==> src/rtl/mem_arb_pkg.sv <==
// Shared types and constants for the fetch/data RAM arbiter.
package mem_arb_pkg;

    typedef enum logic [1:0] {
        ST_IDLE   = 2'd0,
        ST_ACCESS = 2'd1,
        ST_RESP   = 2'd2
    } arb_state_t;

    localparam logic PORT_IF = 1'b0;
    localparam logic PORT_D  = 1'b1;

    localparam int DEF_ADDR_W = 16;
    localparam int DEF_DATA_W = 32;

endpackage

==> src/rtl/rr_arbiter2.sv <==
// Two-requester round-robin picker with a registered last-grant pointer.
module rr_arbiter2
    import mem_arb_pkg::*;
(
    input  logic       clk,
    input  logic       rst,
    input  logic [1:0] i_req,
    input  logic       i_advance,
    output logic [1:0] o_grant,
    output logic       o_last_grant
);

    logic r_last_grant;

    assign o_last_grant = r_last_grant;

    // Pick the single requester, or on a tie the one not granted last.
    always_comb begin
        // NOTE: default first so every path assigns o_grant and no latch is inferred.
        o_grant = 2'b00;
        case (i_req)
            2'b01:   o_grant = 2'b01;
            2'b10:   o_grant = 2'b10;
            2'b11:   o_grant = (r_last_grant == PORT_IF) ? 2'b10 : 2'b01;
            default: o_grant = 2'b00;
        endcase
    end

    // Remember who won whenever the grant is actually taken.
    always_ff @(posedge clk or posedge rst) begin
        if (rst) begin
            r_last_grant <= PORT_IF;
        end else if (i_advance && (o_grant != 2'b00)) begin
            // NOTE: non-blocking for all clocked state so every flop samples pre-edge values.
            r_last_grant <= o_grant[PORT_D] ? PORT_D : PORT_IF;
        end
    end

endmodule

==> src/rtl/mem_arbiter.sv <==
// Shares one registered-read RAM between instruction fetch and load/store.
// Each access is IDLE/RESP -> ACCESS -> RESP, so a new request is accepted
// in the same cycle the previous response is strobed.
module mem_arbiter
    import mem_arb_pkg::*;
#(
    parameter int ADDR_W = mem_arb_pkg::DEF_ADDR_W,
    parameter int DATA_W = mem_arb_pkg::DEF_DATA_W
) (
    input  logic              clk,
    input  logic              rst,
    input  logic              if_req_valid,
    output logic              if_req_ready,
    input  logic [ADDR_W-1:0] if_addr,
    output logic              if_rsp_valid,
    output logic [DATA_W-1:0] if_rdata,
    input  logic              d_req_valid,
    output logic              d_req_ready,
    input  logic [ADDR_W-1:0] d_addr,
    input  logic              d_we,
    input  logic [DATA_W-1:0] d_wdata,
    output logic              d_rsp_valid,
    output logic [DATA_W-1:0] d_rdata,
    output logic [ADDR_W-1:0] ram_addr,
    output logic [DATA_W-1:0] ram_in,
    output logic              ram_wen,
    input  logic [DATA_W-1:0] ram_out
);

    arb_state_t        r_state;
    arb_state_t        w_next;
    logic [ADDR_W-1:0] r_addr;
    logic [DATA_W-1:0] r_wdata;
    logic              r_we;
    logic [1:0]        w_grant;
    logic              w_owner;
    logic              w_can_accept;
    logic              w_accept;

    assign w_can_accept = (r_state == ST_IDLE) || (r_state == ST_RESP);
    assign w_accept     = w_can_accept && (w_grant != 2'b00);

    // The arbiter pointer moves on every acceptance, so it always names the
    // owner of the transaction currently in ACCESS/RESP.
    rr_arbiter2 u_rr (
        .clk          (clk),
        .rst          (rst),
        .i_req        ({d_req_valid, if_req_valid}),
        .i_advance    (w_accept),
        .o_grant      (w_grant),
        .o_last_grant (w_owner)
    );

    // State register.
    always_ff @(posedge clk or posedge rst) begin
        if (rst) r_state <= ST_IDLE;
        else     r_state <= w_next;
    end

    // Next-state: accept from IDLE/RESP, ACCESS always hands over to RESP.
    always_comb begin
        w_next = ST_IDLE;
        case (r_state)
            ST_IDLE:   w_next = w_accept ? ST_ACCESS : ST_IDLE;
            ST_ACCESS: w_next = ST_RESP;
            ST_RESP:   w_next = w_accept ? ST_ACCESS : ST_IDLE;
            default:   w_next = ST_IDLE;
        endcase
    end

    // Capture the winner's request; fetches are forced to reads.
    always_ff @(posedge clk or posedge rst) begin
        if (rst) begin
            r_addr  <= '0;
            r_wdata <= '0;
            r_we    <= 1'b0;
        end else if (w_accept) begin
            if (w_grant[PORT_D]) begin
                r_addr  <= d_addr;
                r_wdata <= d_wdata;
                r_we    <= d_we;
            end else begin
                r_addr  <= if_addr;
                r_we    <= 1'b0;
            end
        end
    end

    assign if_req_ready = w_can_accept && w_grant[PORT_IF] && !rst;
    assign d_req_ready  = w_can_accept && w_grant[PORT_D]  && !rst;

    assign if_rsp_valid = (r_state == ST_RESP) && (w_owner == PORT_IF) && !rst;
    assign d_rsp_valid  = (r_state == ST_RESP) && (w_owner == PORT_D)  && !rst;

    assign ram_addr = r_addr;
    assign ram_in   = r_wdata;
    assign ram_wen  = (r_state == ST_ACCESS) && r_we && !rst;

    assign if_rdata = ram_out;
    assign d_rdata  = ram_out;

endmodule

==> config.mk <==
export PLATFORM = asap7
export DESIGN_NAME = mem_arbiter
export DESIGN_NICKNAME = d
export VERILOG_FILES = /design/src/rtl/mem_arb_pkg.sv /design/src/rtl/rr_arbiter2.sv /design/src/rtl/mem_arbiter.sv
export SDC_FILE = /design/constraint.sdc
export NUM_CORES = 1
export LEC_CHECK = 0
export BUFFER_PORTS_ARGS = -buffer_cell BUFx4_ASAP7_75t_R
export CAP_MARGIN = 20
export CORE_MARGIN = 0.75
export CORE_UTILIZATION = 47
export CORNER = BC
export DETAILED_ROUTE_END_ITERATION = 10
export GPL_ROUTABILITY_DRIVEN = 0
export PLACE_DENSITY = 0.85
export SETUP_SLACK_MARGIN = 10.0
export SYNTH_ARGS = -nofsm -noshare
export SYNTH_HDL_FRONTEND = slang
export SYNTH_SLANG_ARGS = --single-unit
==> constraint.sdc <==
# times in ps, capacitances in fF
create_clock -name clk -period 580 [get_ports clk]
set_clock_uncertainty 10 [all_clocks]
set_input_delay 116 -clock clk [delete_from_list [all_inputs] [get_ports clk]]
set_output_delay 116 -clock clk [all_outputs]
set_load 1 [all_outputs]
==> asap7_excerpts/config.mk <==
# Some lines of asap7/config.mk
# The design's config.mk overrides what is set with ?=.
export DONT_USE_CELLS          = *x1p*_ASAP7* *xp*_ASAP7*
export DONT_USE_CELLS          += SDF* ICG*
export MIN_ROUTING_LAYER       ?= M2
export MIN_CLK_ROUTING_LAYER   ?= M4
export MAX_ROUTING_LAYER       ?= M7
==> asap7_excerpts/tech.lef <==
# Some lines of asap7/lef/asap7_tech_1x_201209.lef
LAYER M2
  TYPE ROUTING ;
  DIRECTION HORIZONTAL ;
  WIDTH 0.018 ;
  PITCH 0.045 0.036 ;
END M2
LAYER M3
  TYPE ROUTING ;
  DIRECTION VERTICAL ;
  PITCH 0.036 ;
  WIDTH 0.018 ;
END M3
LAYER M4
  TYPE ROUTING ;
  DIRECTION HORIZONTAL ;
  PITCH 0.048 ;
  WIDTH 0.024 ;
END M4
LAYER M5
  TYPE ROUTING ;
  DIRECTION VERTICAL ;
  PITCH 0.048 ;
  WIDTH 0.024 ;
END M5
LAYER M6
  TYPE ROUTING ;
  DIRECTION HORIZONTAL ;
  PITCH 0.064 ;
  WIDTH 0.032 ;
END M6
LAYER M7
  TYPE ROUTING ;
  DIRECTION VERTICAL ;
  PITCH 0.064 ;
  WIDTH 0.032 ;
  TYPE ROUTING ;
  DIRECTION VERTICAL ;
END M7
# Some lines of asap7/lef/asap7sc7p5t_28_R_1x_220121a.lef
SITE asap7sc7p5t
  CLASS CORE ;
  SIZE 0.054 BY 0.270 ;
END asap7sc7p5t
==> asap7_excerpts/setRC.tcl <==
# Some lines of asap7/setRC.tcl
# kohm/um and fF/um, for estimates until the routed wires are extracted.
set_layer_rc -layer M2 -resistance 4.62311E-02 -capacitance 1.84542E-01
set_layer_rc -layer M3 -resistance 3.63251E-02 -capacitance 1.53955E-01
set_layer_rc -layer M4 -resistance 2.03083E-02 -capacitance 1.89434E-01
set_layer_rc -layer M5 -resistance 1.93005E-02 -capacitance 1.71593E-01
set_layer_rc -layer M6 -resistance 1.18619E-02 -capacitance 1.76146E-01
set_layer_rc -layer M7 -resistance 1.25311E-02 -capacitance 1.47030E-01
set_wire_rc -signal -resistance 3.23151E-02 -capacitance 1.73323E-01
set_wire_rc -clock -resistance 5.13971E-02 -capacitance 1.44549E-01
==> asap7_excerpts/cells.lib <==
/* Parts of the Liberty data used for synthesis and timing (excerpt, values as in the source). It
   holds, for a selection of cell families, the type with the most total area after synthesis of run
   1. Some cells of the worst setup path after layout of run 1 are included. Some of that path's
   arcs have their delay table, in full. All files have the units and conditions of the first.
   Everything else is left out. */
/* asap7/lib/NLDM/asap7sc7p5t_INVBUF_RVT_FF_nldm_220122.lib.gz */
library (asap7sc7p5t_INVBUF_RVT_FF_nldm_211120) {
  delay_model : table_lookup;
  capacitive_load_unit (1,ff);
  leakage_power_unit : "1pW";
  time_unit : "1ps";
  voltage_unit : "1V";
  input_threshold_pct_fall : 50;
  input_threshold_pct_rise : 50;
  nom_temperature : 0;
  nom_voltage : 0.77;
  output_threshold_pct_fall : 50;
  output_threshold_pct_rise : 50;
  slew_lower_threshold_pct_fall : 10;
  slew_lower_threshold_pct_rise : 10;
  slew_upper_threshold_pct_fall : 90;
  slew_upper_threshold_pct_rise : 90;
  operating_conditions (PVT_0P77V_0C) {
    process : 1;
    temperature : 0;
    voltage : 0.77;
  }
  lu_table_template (delay_template_7x7_x1) {
    variable_1 : input_net_transition;
    variable_2 : total_output_net_capacitance;
  }
  cell (BUFx2_ASAP7_75t_R) {
    area : 0.0729;
    leakage_power () {
      value : 86.9786;
    }
    pin (Y) {
      direction : output;
      function : "A";
      max_capacitance : 92.16;
    }
    pin (A) {
      direction : input;
      capacitance : 0.577042;
    }
  }
  cell (BUFx4_ASAP7_75t_R) {
    area : 0.10206;
    pin (Y) {
      direction : output;
      function : "A";
      max_capacitance : 184.32;
      timing () {
        related_pin : "A";
        timing_sense : positive_unate;
        timing_type : combinational;
        cell_fall (delay_template_7x7_x1) {
          index_1 ("5, 10, 20, 40, 80, 160, 320");
          index_2 ("2.88, 5.76, 11.52, 23.04, 46.08, 92.16, 184.32");
          values ( \
            "18.9473, 21.5124, 25.7711, 33.1743, 46.9534, 73.9535, 127.789", \
            "20.4529, 23.065, 27.3391, 34.754, 48.5328, 75.5265, 129.343", \
            "23.9217, 26.5185, 30.7907, 38.1769, 51.9492, 78.9506, 132.736", \
            "30.1347, 32.7855, 37.0947, 44.4477, 58.1987, 85.1778, 138.958", \
            "38.9961, 41.8456, 46.309, 53.9355, 67.826, 94.7909, 148.461", \
            "51.3636, 54.4924, 59.4302, 67.4496, 81.4959, 108.576, 162.229", \
            "68.7158, 72.2414, 77.7109, 86.2596, 100.606, 127.462, 180.908" \
          );
        }
      }
    }
    pin (A) {
      direction : input;
      capacitance : 0.581966;
    }
  }
  cell (INVx1_ASAP7_75t_R) {
    area : 0.04374;
    pin (Y) {
      direction : output;
      function : "!A";
      max_capacitance : 46.08;
      timing () {
        related_pin : "A";
        timing_sense : negative_unate;
        timing_type : combinational;
        cell_rise (delay_template_7x7_x1) {
          index_1 ("5, 10, 20, 40, 80, 160, 320");
          index_2 ("0.72, 1.44, 2.88, 5.76, 11.52, 23.04, 46.08");
          values ( \
            "5.14806, 7.10554, 10.9386, 18.4988, 33.611, 63.8098, 124.057", \
            "6.61307, 8.77241, 12.5882, 20.1878, 35.2695, 65.3812, 125.717", \
            "8.68634, 11.5546, 16.0743, 23.6779, 38.7117, 68.7532, 129.057", \
            "11.5826, 15.3862, 21.4407, 30.6086, 45.8807, 76.0423, 136.01", \
            "15.5679, 20.7902, 28.861, 41.2033, 59.6935, 89.9615, 149.886", \
            "21.3729, 28.3053, 39.0587, 55.8996, 80.5968, 117.616, 178.899", \
            "30.1036, 39.2435, 53.6985, 75.924, 109.691, 159.007, 233.942" \
          );
        }
      }
    }
    pin (A) {
      direction : input;
      capacitance : 0.683716;
    }
  }
}
/* asap7/lib/NLDM/asap7sc7p5t_OA_RVT_FF_nldm_211120.lib.gz */
library (asap7sc7p5t_OA_RVT_FF_nldm_211120) {
  cell (OA21x2_ASAP7_75t_R) {
    area : 0.10206;
    leakage_power () {
      value : 118.393;
    }
    pin (Y) {
      direction : output;
      function : "(A1 * B) + (A2 * B)";
      max_capacitance : 92.16;
    }
    pin (A1) {
      direction : input;
      capacitance : 0.618357;
    }
    pin (A2) {
      direction : input;
      capacitance : 0.64849;
    }
    pin (B) {
      direction : input;
      capacitance : 0.636321;
    }
  }
}
/* asap7/lib/NLDM/asap7sc7p5t_SIMPLE_RVT_FF_nldm_211120.lib.gz */
library (asap7sc7p5t_SIMPLE_RVT_FF_nldm_250407) {
  lu_table_template (delay_template_7x7) {
    variable_1 : input_net_transition;
    variable_2 : total_output_net_capacitance;
  }
  cell (AND4x1_ASAP7_75t_R) {
    area : 0.10206;
    pin (Y) {
      direction : output;
      function : "(A * B * C * D)";
      max_capacitance : 46.08;
      timing () {
        related_pin : "C";
        timing_sense : positive_unate;
        timing_type : combinational;
        cell_rise (delay_template_7x7) {
          index_1 ("5, 10, 20, 40, 80, 160, 320");
          index_2 ("0.72, 1.44, 2.88, 5.76, 11.52, 23.04, 46.08");
          values ( \
            "21.228, 24.1138, 28.9572, 37.3467, 52.886, 83.1932, 143.601", \
            "21.9798, 24.868, 29.7015, 38.0986, 53.6316, 83.9564, 144.355", \
            "23.4164, 26.2972, 31.1271, 39.5331, 55.0666, 85.3881, 145.799", \
            "25.615, 28.5882, 33.5261, 42.048, 57.6613, 87.979, 148.364", \
            "29.1102, 32.1489, 37.1619, 45.7675, 61.5482, 92.0354, 152.426", \
            "34.3787, 37.5717, 42.7477, 51.4943, 67.2519, 97.8454, 158.496", \
            "41.9928, 45.6135, 51.1884, 60.309, 76.4172, 107.058, 167.746" \
          );
        }
      }
    }
    pin (A) {
      direction : input;
      capacitance : 0.65759;
    }
    pin (B) {
      direction : input;
      capacitance : 0.613859;
    }
    pin (C) {
      direction : input;
      capacitance : 0.612111;
    }
    pin (D) {
      direction : input;
      capacitance : 0.630056;
    }
  }
}
/* asap7/lib/NLDM/asap7sc7p5t_SEQ_RVT_FF_nldm_220123.lib */
library (asap7sc7p5t_SEQ_RVT_FF_nldm_220123) {
  cell (DFFASRHQNx1_ASAP7_75t_R) {
    area : 0.37908;
    leakage_power () {
      value : 190.671;
    }
    pin (QN) {
      direction : output;
      function : "IQN";
      max_capacitance : 46.08;
    }
    pin (CLK) {
      direction : input;
      capacitance : 0.503152;
    }
    pin (D) {
      direction : input;
      capacitance : 0.623429;
    }
    pin (RESETN) {
      direction : input;
      capacitance : 0.802909;
    }
    pin (SETN) {
      direction : input;
      capacitance : 1.16446;
    }
    ff (IQN,IQNN) {
      clear : "!SETN";
      clocked_on : "CLK";
      next_state : "!D";
      preset : "!RESETN";
    }
  }
}
== Yosys cells after proc, flatten, opt, wreduce, memory -nomap -nowiden ==
Index checks and enable logic that the tools add are counted.
Word-level totals
  output and inout port bits: 117
  register bits after elaboration: 52
  logic and storage cells: 36
  bits of input ports: 101
Cells by class
  mux-type cells: 7
  eq/ne operators: 5
  reductions and logical operators: 18
  bitwise operators: 1
Operators with widths (number)
  $mux W16: 1
  $logic_and A1 B1 Y1: 12
  $eq A2 B2 Y1 const B: 3
  $pmux W2 S3: 1
  $eq A2 B1 Y1 const B: 2
  $pmux W2 S2: 1
  $mux W1: 3
  $logic_not A2 Y1: 1
  $mux W2: 1
  $reduce_and A2 Y1: 1
  $reduce_bool A2 Y1: 1
  $reduce_or A2 Y1: 1
  $logic_not A1 Y1: 1
  $logic_or A1 B1 Y1: 1
  $not A1 Y1: 1

== Logic depth before layout (Yosys ltp) ==
Gate-level depths: netlist of run 1.
  word-level depth: 6
  mapped depth: 6
  mapped depth without buffers: 4

== By module ==
A second synthesis of run 1 with hierarchy kept.
Unflattened totals
  cell total of the unflattened synthesis: 317
  area total of the unflattened synthesis: 41.640 sq um
By module, submodules not included
  mem_arbiter: seq. area each 19.333 sq um, cells an instance 307, instances 1, area an instance 40.576 sq um
  rr_arbiter2: seq. area each 0.379 sq um, cells an instance 10, instances 1, area an instance 1.064 sq um

== Worst setup path before layout of run 1 ==
No wires, ideal clock.
  kind: input to output
  start point: input rst
  end point: output if_req_ready
  slack: 183.4 ps
  required time: 454.0 ps
  buffers on the path: 0
  arrival time: 270.6 ps
  stages on the path: 2
  cells stage by stage: INVx1 AND4x1
Between the ends
  longest elaborated chain between the ends: 2
RTL lines
  start, declared: line mem_arbiter.sv:11  | input logic rst,
  $logic_not A1 Y1 (no source line)
  $logic_and A1 B1 Y1: line mem_arbiter.sv:89  | assign if_req_ready = w_can_accept && w_grant[PORT_IF] && !rst;
  end, declared: line mem_arbiter.sv:13  | output logic if_req_ready,
No other way between the ends.

== Final worst setup path of run 1 ==
Same ends and word-level chain as after synthesis.

== The excerpt's cells in the synthesized netlist of run 1 ==
Instances and area
  DFFASRHQNx1: number 52, area 19.712 sq um
  BUFx2: number 67, area 4.884 sq um
  OA21x2: number 33, area 3.368 sq um
  INVx1: number 55, area 2.406 sq um
  AND4x1: number 2, area 0.204 sq um
  other types (14): number 103, area 10.366 sq um
  total: number 312, area 40.941 sq um

== Cell delays on the worst setup path of the routed design of run 1 ==
Loads are pin plus wire capacitance. Wire resistance can move a delay away from a plain table lookup.
Start of the path
  kind: input to output
  arrival at the input port: 116.0 ps
Arc by arc
  BUFx4: pins A->Y, edges fall->fall, wire delay to the input 0.0 ps, input slew 0.1 ps, load 3.27 fF, cell delay 17.8 ps, arrival at the output 133.8 ps
  INVx1: pins A->Y, edges fall->rise, wire delay to the input 0.2 ps, input slew 9.8 ps, load 0.72 fF, cell delay 6.6 ps, arrival at the output 140.5 ps
  BUFx3: pins A->Y, edges rise->rise, wire delay to the input 0.0 ps, input slew 7.4 ps, load 51.01 fF, cell delay 45.2 ps, arrival at the output 185.8 ps
  AND4x1: pins C->Y, edges rise->rise, wire delay to the input 1.0 ps, input slew 118.1 ps, load 0.63 fF, cell delay 31.2 ps, arrival at the output 218.0 ps
  BUFx4: pins A->Y, edges rise->rise, wire delay to the input 0.0 ps, input slew 11.3 ps, load 1.30 fF, cell delay 18.4 ps, arrival at the output 236.5 ps
At the end point
  arrival time: 236.6 ps
  required time: 454.0 ps
  slack: 217.4 ps

==> results of run 1 <==
## cells in the mapped netlist
cell         number
BUFx2            67
INVx1            55
DFFASRHQNx1      52
NAND2x1          33
OA21x2           33
AO21x1           18
AND2x2           17
OA22x2           16
BUFx6f            5
BUFx3             4
AND4x1            2
INVx3             2
OR4x1             2
AO211x2           1
AO32x1            1
INVx2             1
NOR2x1            1
OAI21x1           1
TIEHIx1           1
## final timing paths
check	startpoint	to	slack (ps)	cells after the start
worst min register to register	r_we$_DFFE_PP0P_	r_we$_DFFE_PP0P_	39	2
worst min-delay path	r_we$_DFFE_PP0P_	r_we$_DFFE_PP0P_	39	2
max in group asynchronous	rst	ram_in[12]$_DFFE_PP0P_	420	3
min in group asynchronous	rst	ram_addr[3]$_DFFE_PP0P_	95	3
worst max-delay path	rst	if_req_ready	217	5
worst max register to register	r_state[0]$_DFF_PP0_	ram_in[12]$_DFFE_PP0P_	325	5
## worst max-delay path, delay by kind of cell
kind,cells,cell delay [ps]
buffers and inverters,4,88
AND/OR/NAND/NOR,1,31
## state kept, by name (all words and copies together) (netlist names)
register           count
r_state                2
ram_in                32
u_rr.o_last_grant      1
ram_addr              16
r_we                   1
## cells by family after synthesis
logic type | after synthesis | share of synthesized area
buffers and inverters | 134 | 0.209
flip-flops | 52 | 0.481
AND/OR/NAND/NOR | 55 | 0.119
AO/OA/AOI/OAI | 70 | 0.189
other | 1 | 0.00107
## power by group through the flow
stage | clock [mW] | combinational, mW | sequential, mW
after floorplan | 0 | 0.112 | 0.189
after global placement | 0 | 0.175 | 0.191
after detailed placement | 0 | 0.177 | 0.191
after CTS | 0.0667 | 0.177 | 0.188
after global routing | 0.0702 | 0.185 | 0.190
final | 0.0654 | 0.176 | 0.187
## metal layers
metal	vias to the layer above	track usage	part of all wire
M3	198	0.149	0.44
M6	0	0.00542	0.0026
M7	-	0	0
M1	1055	-	-
M2	1438	0.171	0.35
M5	27	0.0348	0.066
M4	115	0.0488	0.13
## area by class of cell
type | instances | area, sq um | area share
Clock buffer | 7 | 0.612 | 0.0117
Clock inverter | 1 | 0.0875 | 0.00167
Inverter | 58 | 2.61 | 0.0498
Multi-Input combinational cell | 125 | 12.6 | 0.241
Sequential cell | 52 | 19.7 | 0.376
Tap cell | 68 | 1.98 | 0.0378
Tie cell | 52 | 2.27 | 0.0434
Timing Repair Buffer | 123 | 12.5 | 0.239
## layout by cell type (no fill, tap or decap), types with 2 or more instances in the layout
cell type | synthesis | final
AO21x1 | 18 | 18
NAND2x1 | 33 | 33
BUFx4 | 0 | 121
AND2x2 | 17 | 17
OA22x2 | 16 | 16
OR4x1 | 2 | 2
AND4x1 | 2 | 2
INVx3 | 2 | 2
INVx1 | 55 | 55
OA21x2 | 33 | 33
BUFx2 | 67 | 6
DFFASRHQNx1 | 52 | 52
TIEHIx1 | 1 | 52
BUFx3 | 4 | 2
==> results by group, run 1 <==
STA
  • Final Hold Viols: 0
  • # setup viols final: 0
  • Worst slew margin: 0.342
  • Measured slew at the worst slew-check pin: 211 ps
  • Peak Freq: 2760 MHz
  • Setup TNS: 0 ps
  • Max-slew violations: 0
  • Final min period: 363 ps
  • Tcrit/Tclk final: 0.625
  • RSZ-0062 raised after global routing: false
  • Setup WS post-layout: 217 ps
  • Hold Slack: 39.2 ps

Power and ir drop
  • Peak VDD IR: 1.86 mV
  • Internal: 0.301 mW
  • Logic gate share of total power: 0.411
  • Seq pwr share: 0.437
  • Leakage power: 26.7 nW
  • Clk pwr share: 0.152
  • Final Total Pwr: 0.429 mW
  • NetSw: 0.128 mW
  • Pwr Density: 8190 nW/um^2
  • Switching share of power: 0.297

Logic synthesis
  • Cells after Synth: 312
  • Yosys reg bits: 52
  • Cell taking the most area after synthesis: DFFASRHQNx1
  • Number of distinct library cells after synthesis: 19
  • Netlist Area Pre-Place: 40.9 sq um
  • Yosys top cell area share: 0.481
  • Largest cells by area after synthesis: DFFASRHQNx1, BUFx2, OA21x2
  • Mapped Avg Cell Area: 0.131 sq um
  • Yosys synthesis warning count: 1
  • Seq/Total Area, Yosys: 0.481

Clock network
  • # Post-CTS Setup Buffers: 0
  • CTS Buf Count: 5
  • CTS tree: built
  • Clk slew on worst S/H paths: 34 ps
  • Root Buffer: BUFx2
  • H-tree levels: 2
  • Clock Latency Late Sink: 42 ps
  • Clock Path Buffers: 2
  • Num Clock Sinks: 52
  • Post_cts resized: 0
  • CTS Hold Buffers Added: 0

Route
  • Vias per cell: 5.83
  • Final ANT Viol Nets: 0
  • Routed wire length: 768 um
  • DRT M2 WL: 272 um
  • Drt pass-1 iters: 2
  • DRC viols: 0
  • DR iter-0 viols: 35
  • M4 wire length: 103 um
  • DR WL M3: 337 um
  • Wirelength per Cell: 1.58 um
  • Via Count: 2833

Placed design
  • Dpl ws: 207 ps
  • Placed Cells: 478
  • Detailed placement HPWL: 587 um
  • Dpl cell area: 51.7 sq um
  • IO Port Bufs: 121

Floorplan
  • Starting Density: 0.480
  • Area of the die: 117 sq um
  • Total I/O pin count: 218
  • CORE AREA: 85.3 sq um
  • Die Wd: 10.8 um
  • Std cell rows: 34
  • Die H: 10.8 um

Layout
  • Antenna fix cells: 0
  • P&R area growth vs syn: 28.0%
  • # fillers: 465
  • Cell area after layout: 52.4 sq um
  • Nets: 518
  • Final core utilization: 0.615
  • Share of cells above drive strength 1: 0.481
  • Post-route insts no fill: 486

Critical path
  • Crit-path cells: BUFx4 > INVx1 > BUFx3 > AND4x1 > BUFx4
  • Crit Path Max Fanout: 54
  • Worst path slowest cell: BUFx3
  • CP arrival: 237 ps
  • Crit Path Class: primary input to output port
  • Crit start category: primary input
  • CP Data Required Time: 454 ps
  • CP max stage delay: 45 ps
  • Most used cell, CP: BUFx4
  • CP endpoint kind: output port

Global routing
  • Vias in the first global route: 2789
  • Remaining Overflow, GRT: 0
  • First-pass GRT wire length: 1.30 mm
  • GRT Util Overall: 0.0820
  • Largest net degree at the start of global routing: 66

Min path
  • Type of the most critical hold path: flip-flop to flip-flop

Flow run
  • Max Cap Viol: 0

Outcome
  • Status: completed
Power figures use the tool's default switching activity.
==> inputs of run 2 (changes only) <==
--- a/config.mk
+++ b/config.mk
@@ -8,11 +8,11 @@
 export BUFFER_PORTS_ARGS = -buffer_cell BUFx4_ASAP7_75t_R
 export CAP_MARGIN = 20
 export CORE_MARGIN = 0.75
-export CORE_UTILIZATION = 47
+export CORE_UTILIZATION = 40
 export CORNER = BC
 export DETAILED_ROUTE_END_ITERATION = 10
 export GPL_ROUTABILITY_DRIVEN = 0
-export PLACE_DENSITY = 0.85
+export PLACE_DENSITY = 0.77
 export SETUP_SLACK_MARGIN = 10.0
 export SYNTH_ARGS = -nofsm -noshare
 export SYNTH_HDL_FRONTEND = slang
==> constraint.sdc (replaced) <==
# times in ps, capacitances in fF
create_clock -name clk -period 300 [get_ports clk]
set_clock_uncertainty 10 [all_clocks]
set_input_delay 60 -clock clk [delete_from_list [all_inputs] [get_ports clk]]
set_output_delay 60 -clock clk [all_outputs]
set_load 1 [all_outputs]
==> results by group, run 2 (synthesis results as in run 1) <==
Outcome
  • Status: completed

Route
  • Routed wire length: 796 um (+3.6%)
  • DR iter-0 viols: 33 (-5.7%)
  • DRC viols: 0 (unchanged)
  • Via Count: 2828 (-0.18%)
  • DRT M2 WL: 293 um (+7.7%)
  • Final ANT Viol Nets: 0 (unchanged)
  • Vias per cell: 5.74 (-1.6%)
  • DR WL M3: 318 um (-5.6%)
  • Wirelength per Cell: 1.61 um (+2.2%)
  • M4 wire length: 127 um (+23%)
  • Drt pass-1 iters: 3 (+1)

STA
  • Worst slew margin: 0.620 (+0.278)
  • # setup viols final: 0 (unchanged)
  • Tcrit/Tclk final: 0.812
  • Measured slew at the worst slew-check pin: 122 ps (-89.0 ps)
  • RSZ-0062 raised after global routing: false
  • Hold Slack: 22.6 ps (-16.5 ps)
  • Max-slew violations: 0 (unchanged)
  • Setup TNS: 0 ps (unchanged)
  • Final min period: 244 ps
  • Final Hold Viols: 0 (unchanged)
  • Peak Freq: 4110 MHz

Global routing
  • GRT Util Overall: 0.0731 (-0.00888)
  • Largest net degree at the start of global routing: 66 (unchanged)
  • First-pass GRT wire length: 1.32 mm (+1.8%)
  • Vias in the first global route: 2895 (+3.8%)
  • Remaining Overflow, GRT: 0 (unchanged)

Layout
  • Multi-input gate area: 12.6 sq um (unchanged)
  • Post-route insts no fill: 493 (+1.4%)
  • FF/Latch Area: 19.7 sq um (unchanged)
  • Number of flip-flops in the largest register: 32 (unchanged)
  • Share of cells above drive strength 1: 0.482 (+0.00124)
  • Final core utilization: 0.523 (-0.0915)
  • Nets: 519 (+0.19%)
  • Antenna fix cells: 0 (unchanged)
  • Leading cell type in the layout, fill and taps excluded: BUFx4
  • Commonest cells after routing, fill and taps aside: BUFx4, INVx1, DFFASRHQNx1, TIEHIx1
  • # fillers: 542 (+17%)
  • Cell area after layout: 52.8 sq um (+0.70%)
  • P&R area growth vs syn: 28.9%

Clock network
  • # Post-CTS Setup Buffers: 0 (unchanged)
  • CTS Buf Count: 5 (unchanged)
  • Post_cts resized: 0 (unchanged)
  • CTS tree: built
  • CTS Hold Buffers Added: 0 (unchanged)
  • Clock Path Buffers: 2 (unchanged)
  • H-tree levels: 2 (unchanged)
  • Clk slew on worst S/H paths: 36 ps (+2 ps)
  • Clock Latency Late Sink: 43 ps (about the same)
  • Root Buffer: BUFx2
  • Num Clock Sinks: 52 (unchanged)

Critical path
  • CP arrival: 174 ps (-63 ps)
  • CP endpoint kind: output port
  • CP max stage delay: 65 ps (+20 ps)
  • Worst Path Buf+Inv: 2 (-2)
  • Crit start category: flip-flop
  • Crit Path Max Fanout: 6 (-89%)
  • Cell family with most CP delay: flip-flops
  • Crit Path Class: flip-flop to output port
  • Crit. Startpoint: u_rr.o_last_grant$_DFFE_PP0P_
  • Crit-path cells: INVx2 > AO211x2 > NOR2x1 > BUFx4
  • FF-to-FF Start: u_rr.o_last_grant$_DFFE_PP0P_
  • CP Data Required Time: 230 ps (-224 ps)
  • Worst path slowest cell: DFFASRHQNx1

Floorplan
  • Die H: 11.6 um (+7.2%)
  • Std cell rows: 37 (+8.8%)
  • CORE AREA: 101 sq um (+18%)
  • Die Wd: 11.6 um (+7.2%)
  • Area of the die: 135 sq um (+15%)
  • Starting Density: 0.406 (-0.0743)
  • Total I/O pin count: 218 (unchanged)

Power and ir drop
  • Switching share of power: 0.298 (about the same)
  • Internal: 0.589 mW (+95%)
  • Logic gate share of total power: 0.404 (-0.007)
  • Peak VDD IR: 3.62 mV (+94%)
  • Pwr Density: 15900 nW/um^2 (+94%)
  • Seq pwr share: 0.433 (-0.004)
  • NetSw: 0.249 mW (+95%)
  • Leakage power: 26.9 nW (+0.86%)
  • Clk pwr share: 0.162 (+0.010)

Placed design
  • IO Port Bufs: 121 (unchanged)
  • Placed Cells: 485 (+1.5%)
  • Detailed placement HPWL: 606 um (+3.2%)
  • Dpl cell area: 52.0 sq um (+0.62%)

Flow run
  • Max Cap Viol: 0 (unchanged)

Min path
  • HP Start: d_wdata[3]
  • Type of the most critical hold path: primary input to flip-flop
[run 2: through the flow]
| stage | setup WS (ps) | power, mW |
|---|---|---|
| 2_1_floorplan | 15.4 | 0.583 |
| 3_3_place_gp | 90.3 | 0.708 |
| 3_5_place_dp | 88.5 | 0.711 |
| 4_1_cts | 55.6 | 0.843 |
| 5_1_grt | 48.8 | 0.868 |
| 6_report | 56.5 | 0.838 |
[run 2: cell type report]
class	instances	area share
sequential	52	0.373
timing repair buffer	124	0.240
multi-input combinational	125	0.239
inverter	58	0.0494
tie	52	0.0431
tap	74	0.0409
clock buffer	7	0.0127
clock inverter	1	0.00138
[run 2: path summary, 6_finish.rpt]
kind,to,depth (start not counted),slack [ps]
max,d_req_ready,4,56
min,ram_in[3]$_DFFE_PP0P_,2,23
max reg2reg,ram_in[19]$_DFFE_PP0P_,4,95
min reg2reg,ram_in[14]$_DFFE_PP0P_,2,39
max in group asynchronous,ram_in[31]$_DFFE_PP0P_,3,192
min in group asynchronous,r_we$_DFFE_PP0P_,3,50
[run 2: worst register-to-register path, stage delays in order (launching register included)]
cell         delay (ps)
DFFASRHQNx1          65
INVx2                14
AO211x2              26
BUFx6f               31
OA21x2               46
[run 2: power groups by stage]
stage | combinational (mW) | sequential, mW | clock [mW]
finish | 0.339 | 0.363 | 0.136
CTS | 0.341 | 0.364 | 0.138
floorplan | 0.217 | 0.366 | 0
global route | 0.355 | 0.367 | 0.146
global placement | 0.338 | 0.370 | 0
detailed placement | 0.340 | 0.371 | 0
[run 2: layer usage]
| layer | track usage | up-vias | share of wire |
|---|---|---|---|
| M1 | - | 1057 | - |
| M2 | 0.161 | 1413 | 0.37 |
| M3 | 0.124 | 229 | 0.40 |
| M4 | 0.0518 | 108 | 0.16 |
| M5 | 0.0276 | 21 | 0.068 |
| M6 | 0.00333 | 0 | 0.0025 |
| M7 | 0 | - | 0 |
==> inputs of run 3 (changes only) <==
==> constraint.sdc (replaced) <==
# times in ps, capacitances in fF
create_clock -name clk -period 210 [get_ports clk]
set_clock_uncertainty 10 [all_clocks]
set_input_delay 42 -clock clk [delete_from_list [all_inputs] [get_ports clk]]
set_output_delay 42 -clock clk [all_outputs]
set_load 1 [all_outputs]
==> results by group, run 3 (synthesis results as in run 1) <==
Layout
  • Final core utilization: 0.536 (+0.0124)
  • P&R area growth vs syn: 32.0%
  • Nets: 529 (+1.9%)
  • Antenna fix cells: 0 (unchanged)
  • Commonest cells after routing, fill and taps aside: BUFx4, INVx1, DFFASRHQNx1, TIEHIx1, OA21x2
  • Share of cells above drive strength 1: 0.498 (+0.0156)
  • Post-route insts no fill: 502 (+1.8%)
  • Leading cell type in the layout, fill and taps excluded: BUFx4
  • Number of flip-flops in the largest register: 32 (unchanged)

Route
  • Vias per cell: 5.77 (+0.53%)
  • DRC viols: 0 (unchanged)
  • Via Count: 2895 (+2.4%)
  • Routed wire length: 830 um (+4.3%)
  • Wirelength per Cell: 1.65 um (+2.4%)
  • Drt pass-1 iters: 2 (-1)
  • DR iter-0 viols: 46 (+39%)
  • Final ANT Viol Nets: 0 (unchanged)

STA
  • Final Hold Viols: 0 (unchanged)
  • Setup WS post-layout: -5.38 ps (-61.9 ps)
  • Final min period: 215 ps
  • Setup TNS: -11.3 ps (-11.3 ps)
  • Max-slew violations: 0 (unchanged)
  • Worst slew margin: 0.751 (+0.131)
  • Measured slew at the worst slew-check pin: 79.8 ps (-41.9 ps)
  • RSZ-0062 raised after global routing: true
  • # setup viols final: 4 (+4)
  • Tcrit/Tclk final: 1.03
  • Peak Freq: 4640 MHz

Critical path
  • Crit Path Class: flip-flop to output port
  • Crit-path cells: BUFx3 > INVx3 > OR4x1 > INVx1 > BUFx4f
  • Worst path slowest cell: DFFASRHQNx1
  • CP arrival: 163 ps (-10 ps)
  • CP max stage delay: 51 ps (-14 ps)
  • CP endpoint kind: output port
  • Crit Path Max Fanout: 4 (-2)
  • Crit start category: flip-flop
  • CP Data Required Time: 158 ps (-72 ps)

Global routing
  • Vias in the first global route: 2910 (+0.52%)
  • Remaining Overflow, GRT: 0 (unchanged)
  • Largest net degree at the start of global routing: 38 (-42%)
  • First-pass GRT wire length: 1.31 mm (-0.68%)
  • GRT Util Overall: 0.0743 (+0.00124)

Placed design
  • Placed Cells: 489 (+0.82%)
  • IO Port Bufs: 121 (unchanged)
  • Detailed placement HPWL: 627 um (+3.5%)

Outcome
  • Failing checks: setup timing
  • Status: finished, violations left

Clock network
  • H-tree levels: 2 (unchanged)
  • Num Clock Sinks: 52 (unchanged)
  • Clock Path Buffers: 2 (unchanged)
  • CTS Buf Count: 5 (unchanged)
  • Clk slew on worst S/H paths: 33 ps (-3 ps)
  • Root Buffer: BUFx2
  • CTS tree: built
  • Clock Latency Late Sink: 42 ps (about the same)
  • CTS Hold Buffers Added: 0 (unchanged)

Floorplan
  • Area of the die: 135 sq um (unchanged)
  • Die Wd: 11.6 um (unchanged)
  • Total I/O pin count: 218 (unchanged)
  • CORE AREA: 101 sq um (unchanged)
  • Starting Density: 0.406 (unchanged)
  • Die H: 11.6 um (unchanged)
  • Std cell rows: 37 (unchanged)

Flow run
  • Max Cap Viol: 0 (unchanged)

Min path
  • Type of the most critical hold path: primary input to flip-flop

Power and ir drop
  • Leakage power: 28.3 nW (+5.4%)
  • Peak VDD IR: 5.82 mV (+61%)
  • Pwr Density: 22300 nW/um^2 (+41%)
==> run 3: changes by cell type in the layout (fill, tap and decap cells not counted) <==
cell	delta
BUFx4f	+5
INVx2	+1
BUFx6f	+2
NAND2x1	-1
BUFx4	-4
INVx1	-1
INVx3	-1
BUFx3	+6
NAND2x2	+1
BUFx12f	+1
==> run 3: critical path: cells and delay by family (launching register included) <==
kind	cells	cell delay [ps]
DFF	1	51
buffers and inverters	4	45
and+or+nand+nor	1	25
==> run 3: layer usage <==
layer	vias up	global-route usage	routed length (um)
M7	-	0	0
M6	0	0.00190	1
M5	12	0.0267	50
M4	106	0.0491	127
M3	238	0.136	358
M2	1463	0.157	292
M1	1076	-	-
==> run 3: what timing repair did <==
item / 4_1_cts / 5_1_grt
pin swaps: 4 / 3
setup endpoints to repair: 5 / 6
cloned: 0 / 1
setup buffers: 4 / 1
gates resized for setup: 5 / 5
==> run 3: metrics by stage <==
stage          hold slack, ps  worst slack [ps]  area (sq um)  total power [mW]
4_1_cts                  5.06             -5.46          53.6              1.21
3_3_place_gp             36.9              28.4          52.5              1.02
6_report                 6.70             -5.38          54.0              1.21
5_1_grt                  2.76             -11.1          54.0              1.25
3_5_place_dp             37.9              27.2          52.5              1.02
2_1_floorplan            35.7              21.0          43.2             0.832
==> run 3: cell type report <==
type	instances	area (sq um)
Clock buffer	7	0.671
Fill cell	513	46.8
Inverter	58	2.62
Multi-Input combinational cell	125	12.7
Sequential cell	52	19.7
Tap cell	74	2.16
Tie cell	52	2.27
Timing Repair Buffer	134	13.9
==> run 3: report_power, final <==
part	internal, mW	total [mW]	switching [mW]
clock network	0.0710	0.184	0.113
registers	0.460	0.516	0.0558
logic	0.321	0.507	0.187
==> run 3: path summary, 6_finish.rpt <==
| check | start | to | slack (ps) | depth (start not counted) |
|---|---|---|---|---|
| max in group asynchronous | rst | ram_in[24]$_DFFE_PP0P_ | 153 | 3 |
| min reg2reg | r_we$_DFFE_PP0P_ | r_we$_DFFE_PP0P_ | 39 | 2 |
| max reg2reg | r_state[0]$_DFF_PP0_ | ram_in[2]$_DFFE_PP0P_ | 21 | 7 |
| min in group asynchronous | rst | r_state[1]$_DFF_PP0_ | 15 | 3 |
| max | r_state[0]$_DFF_PP0_ | d_rsp_valid | -5 | 5 |
| min | d_we | r_we$_DFFE_PP0P_ | 7 | 2 |
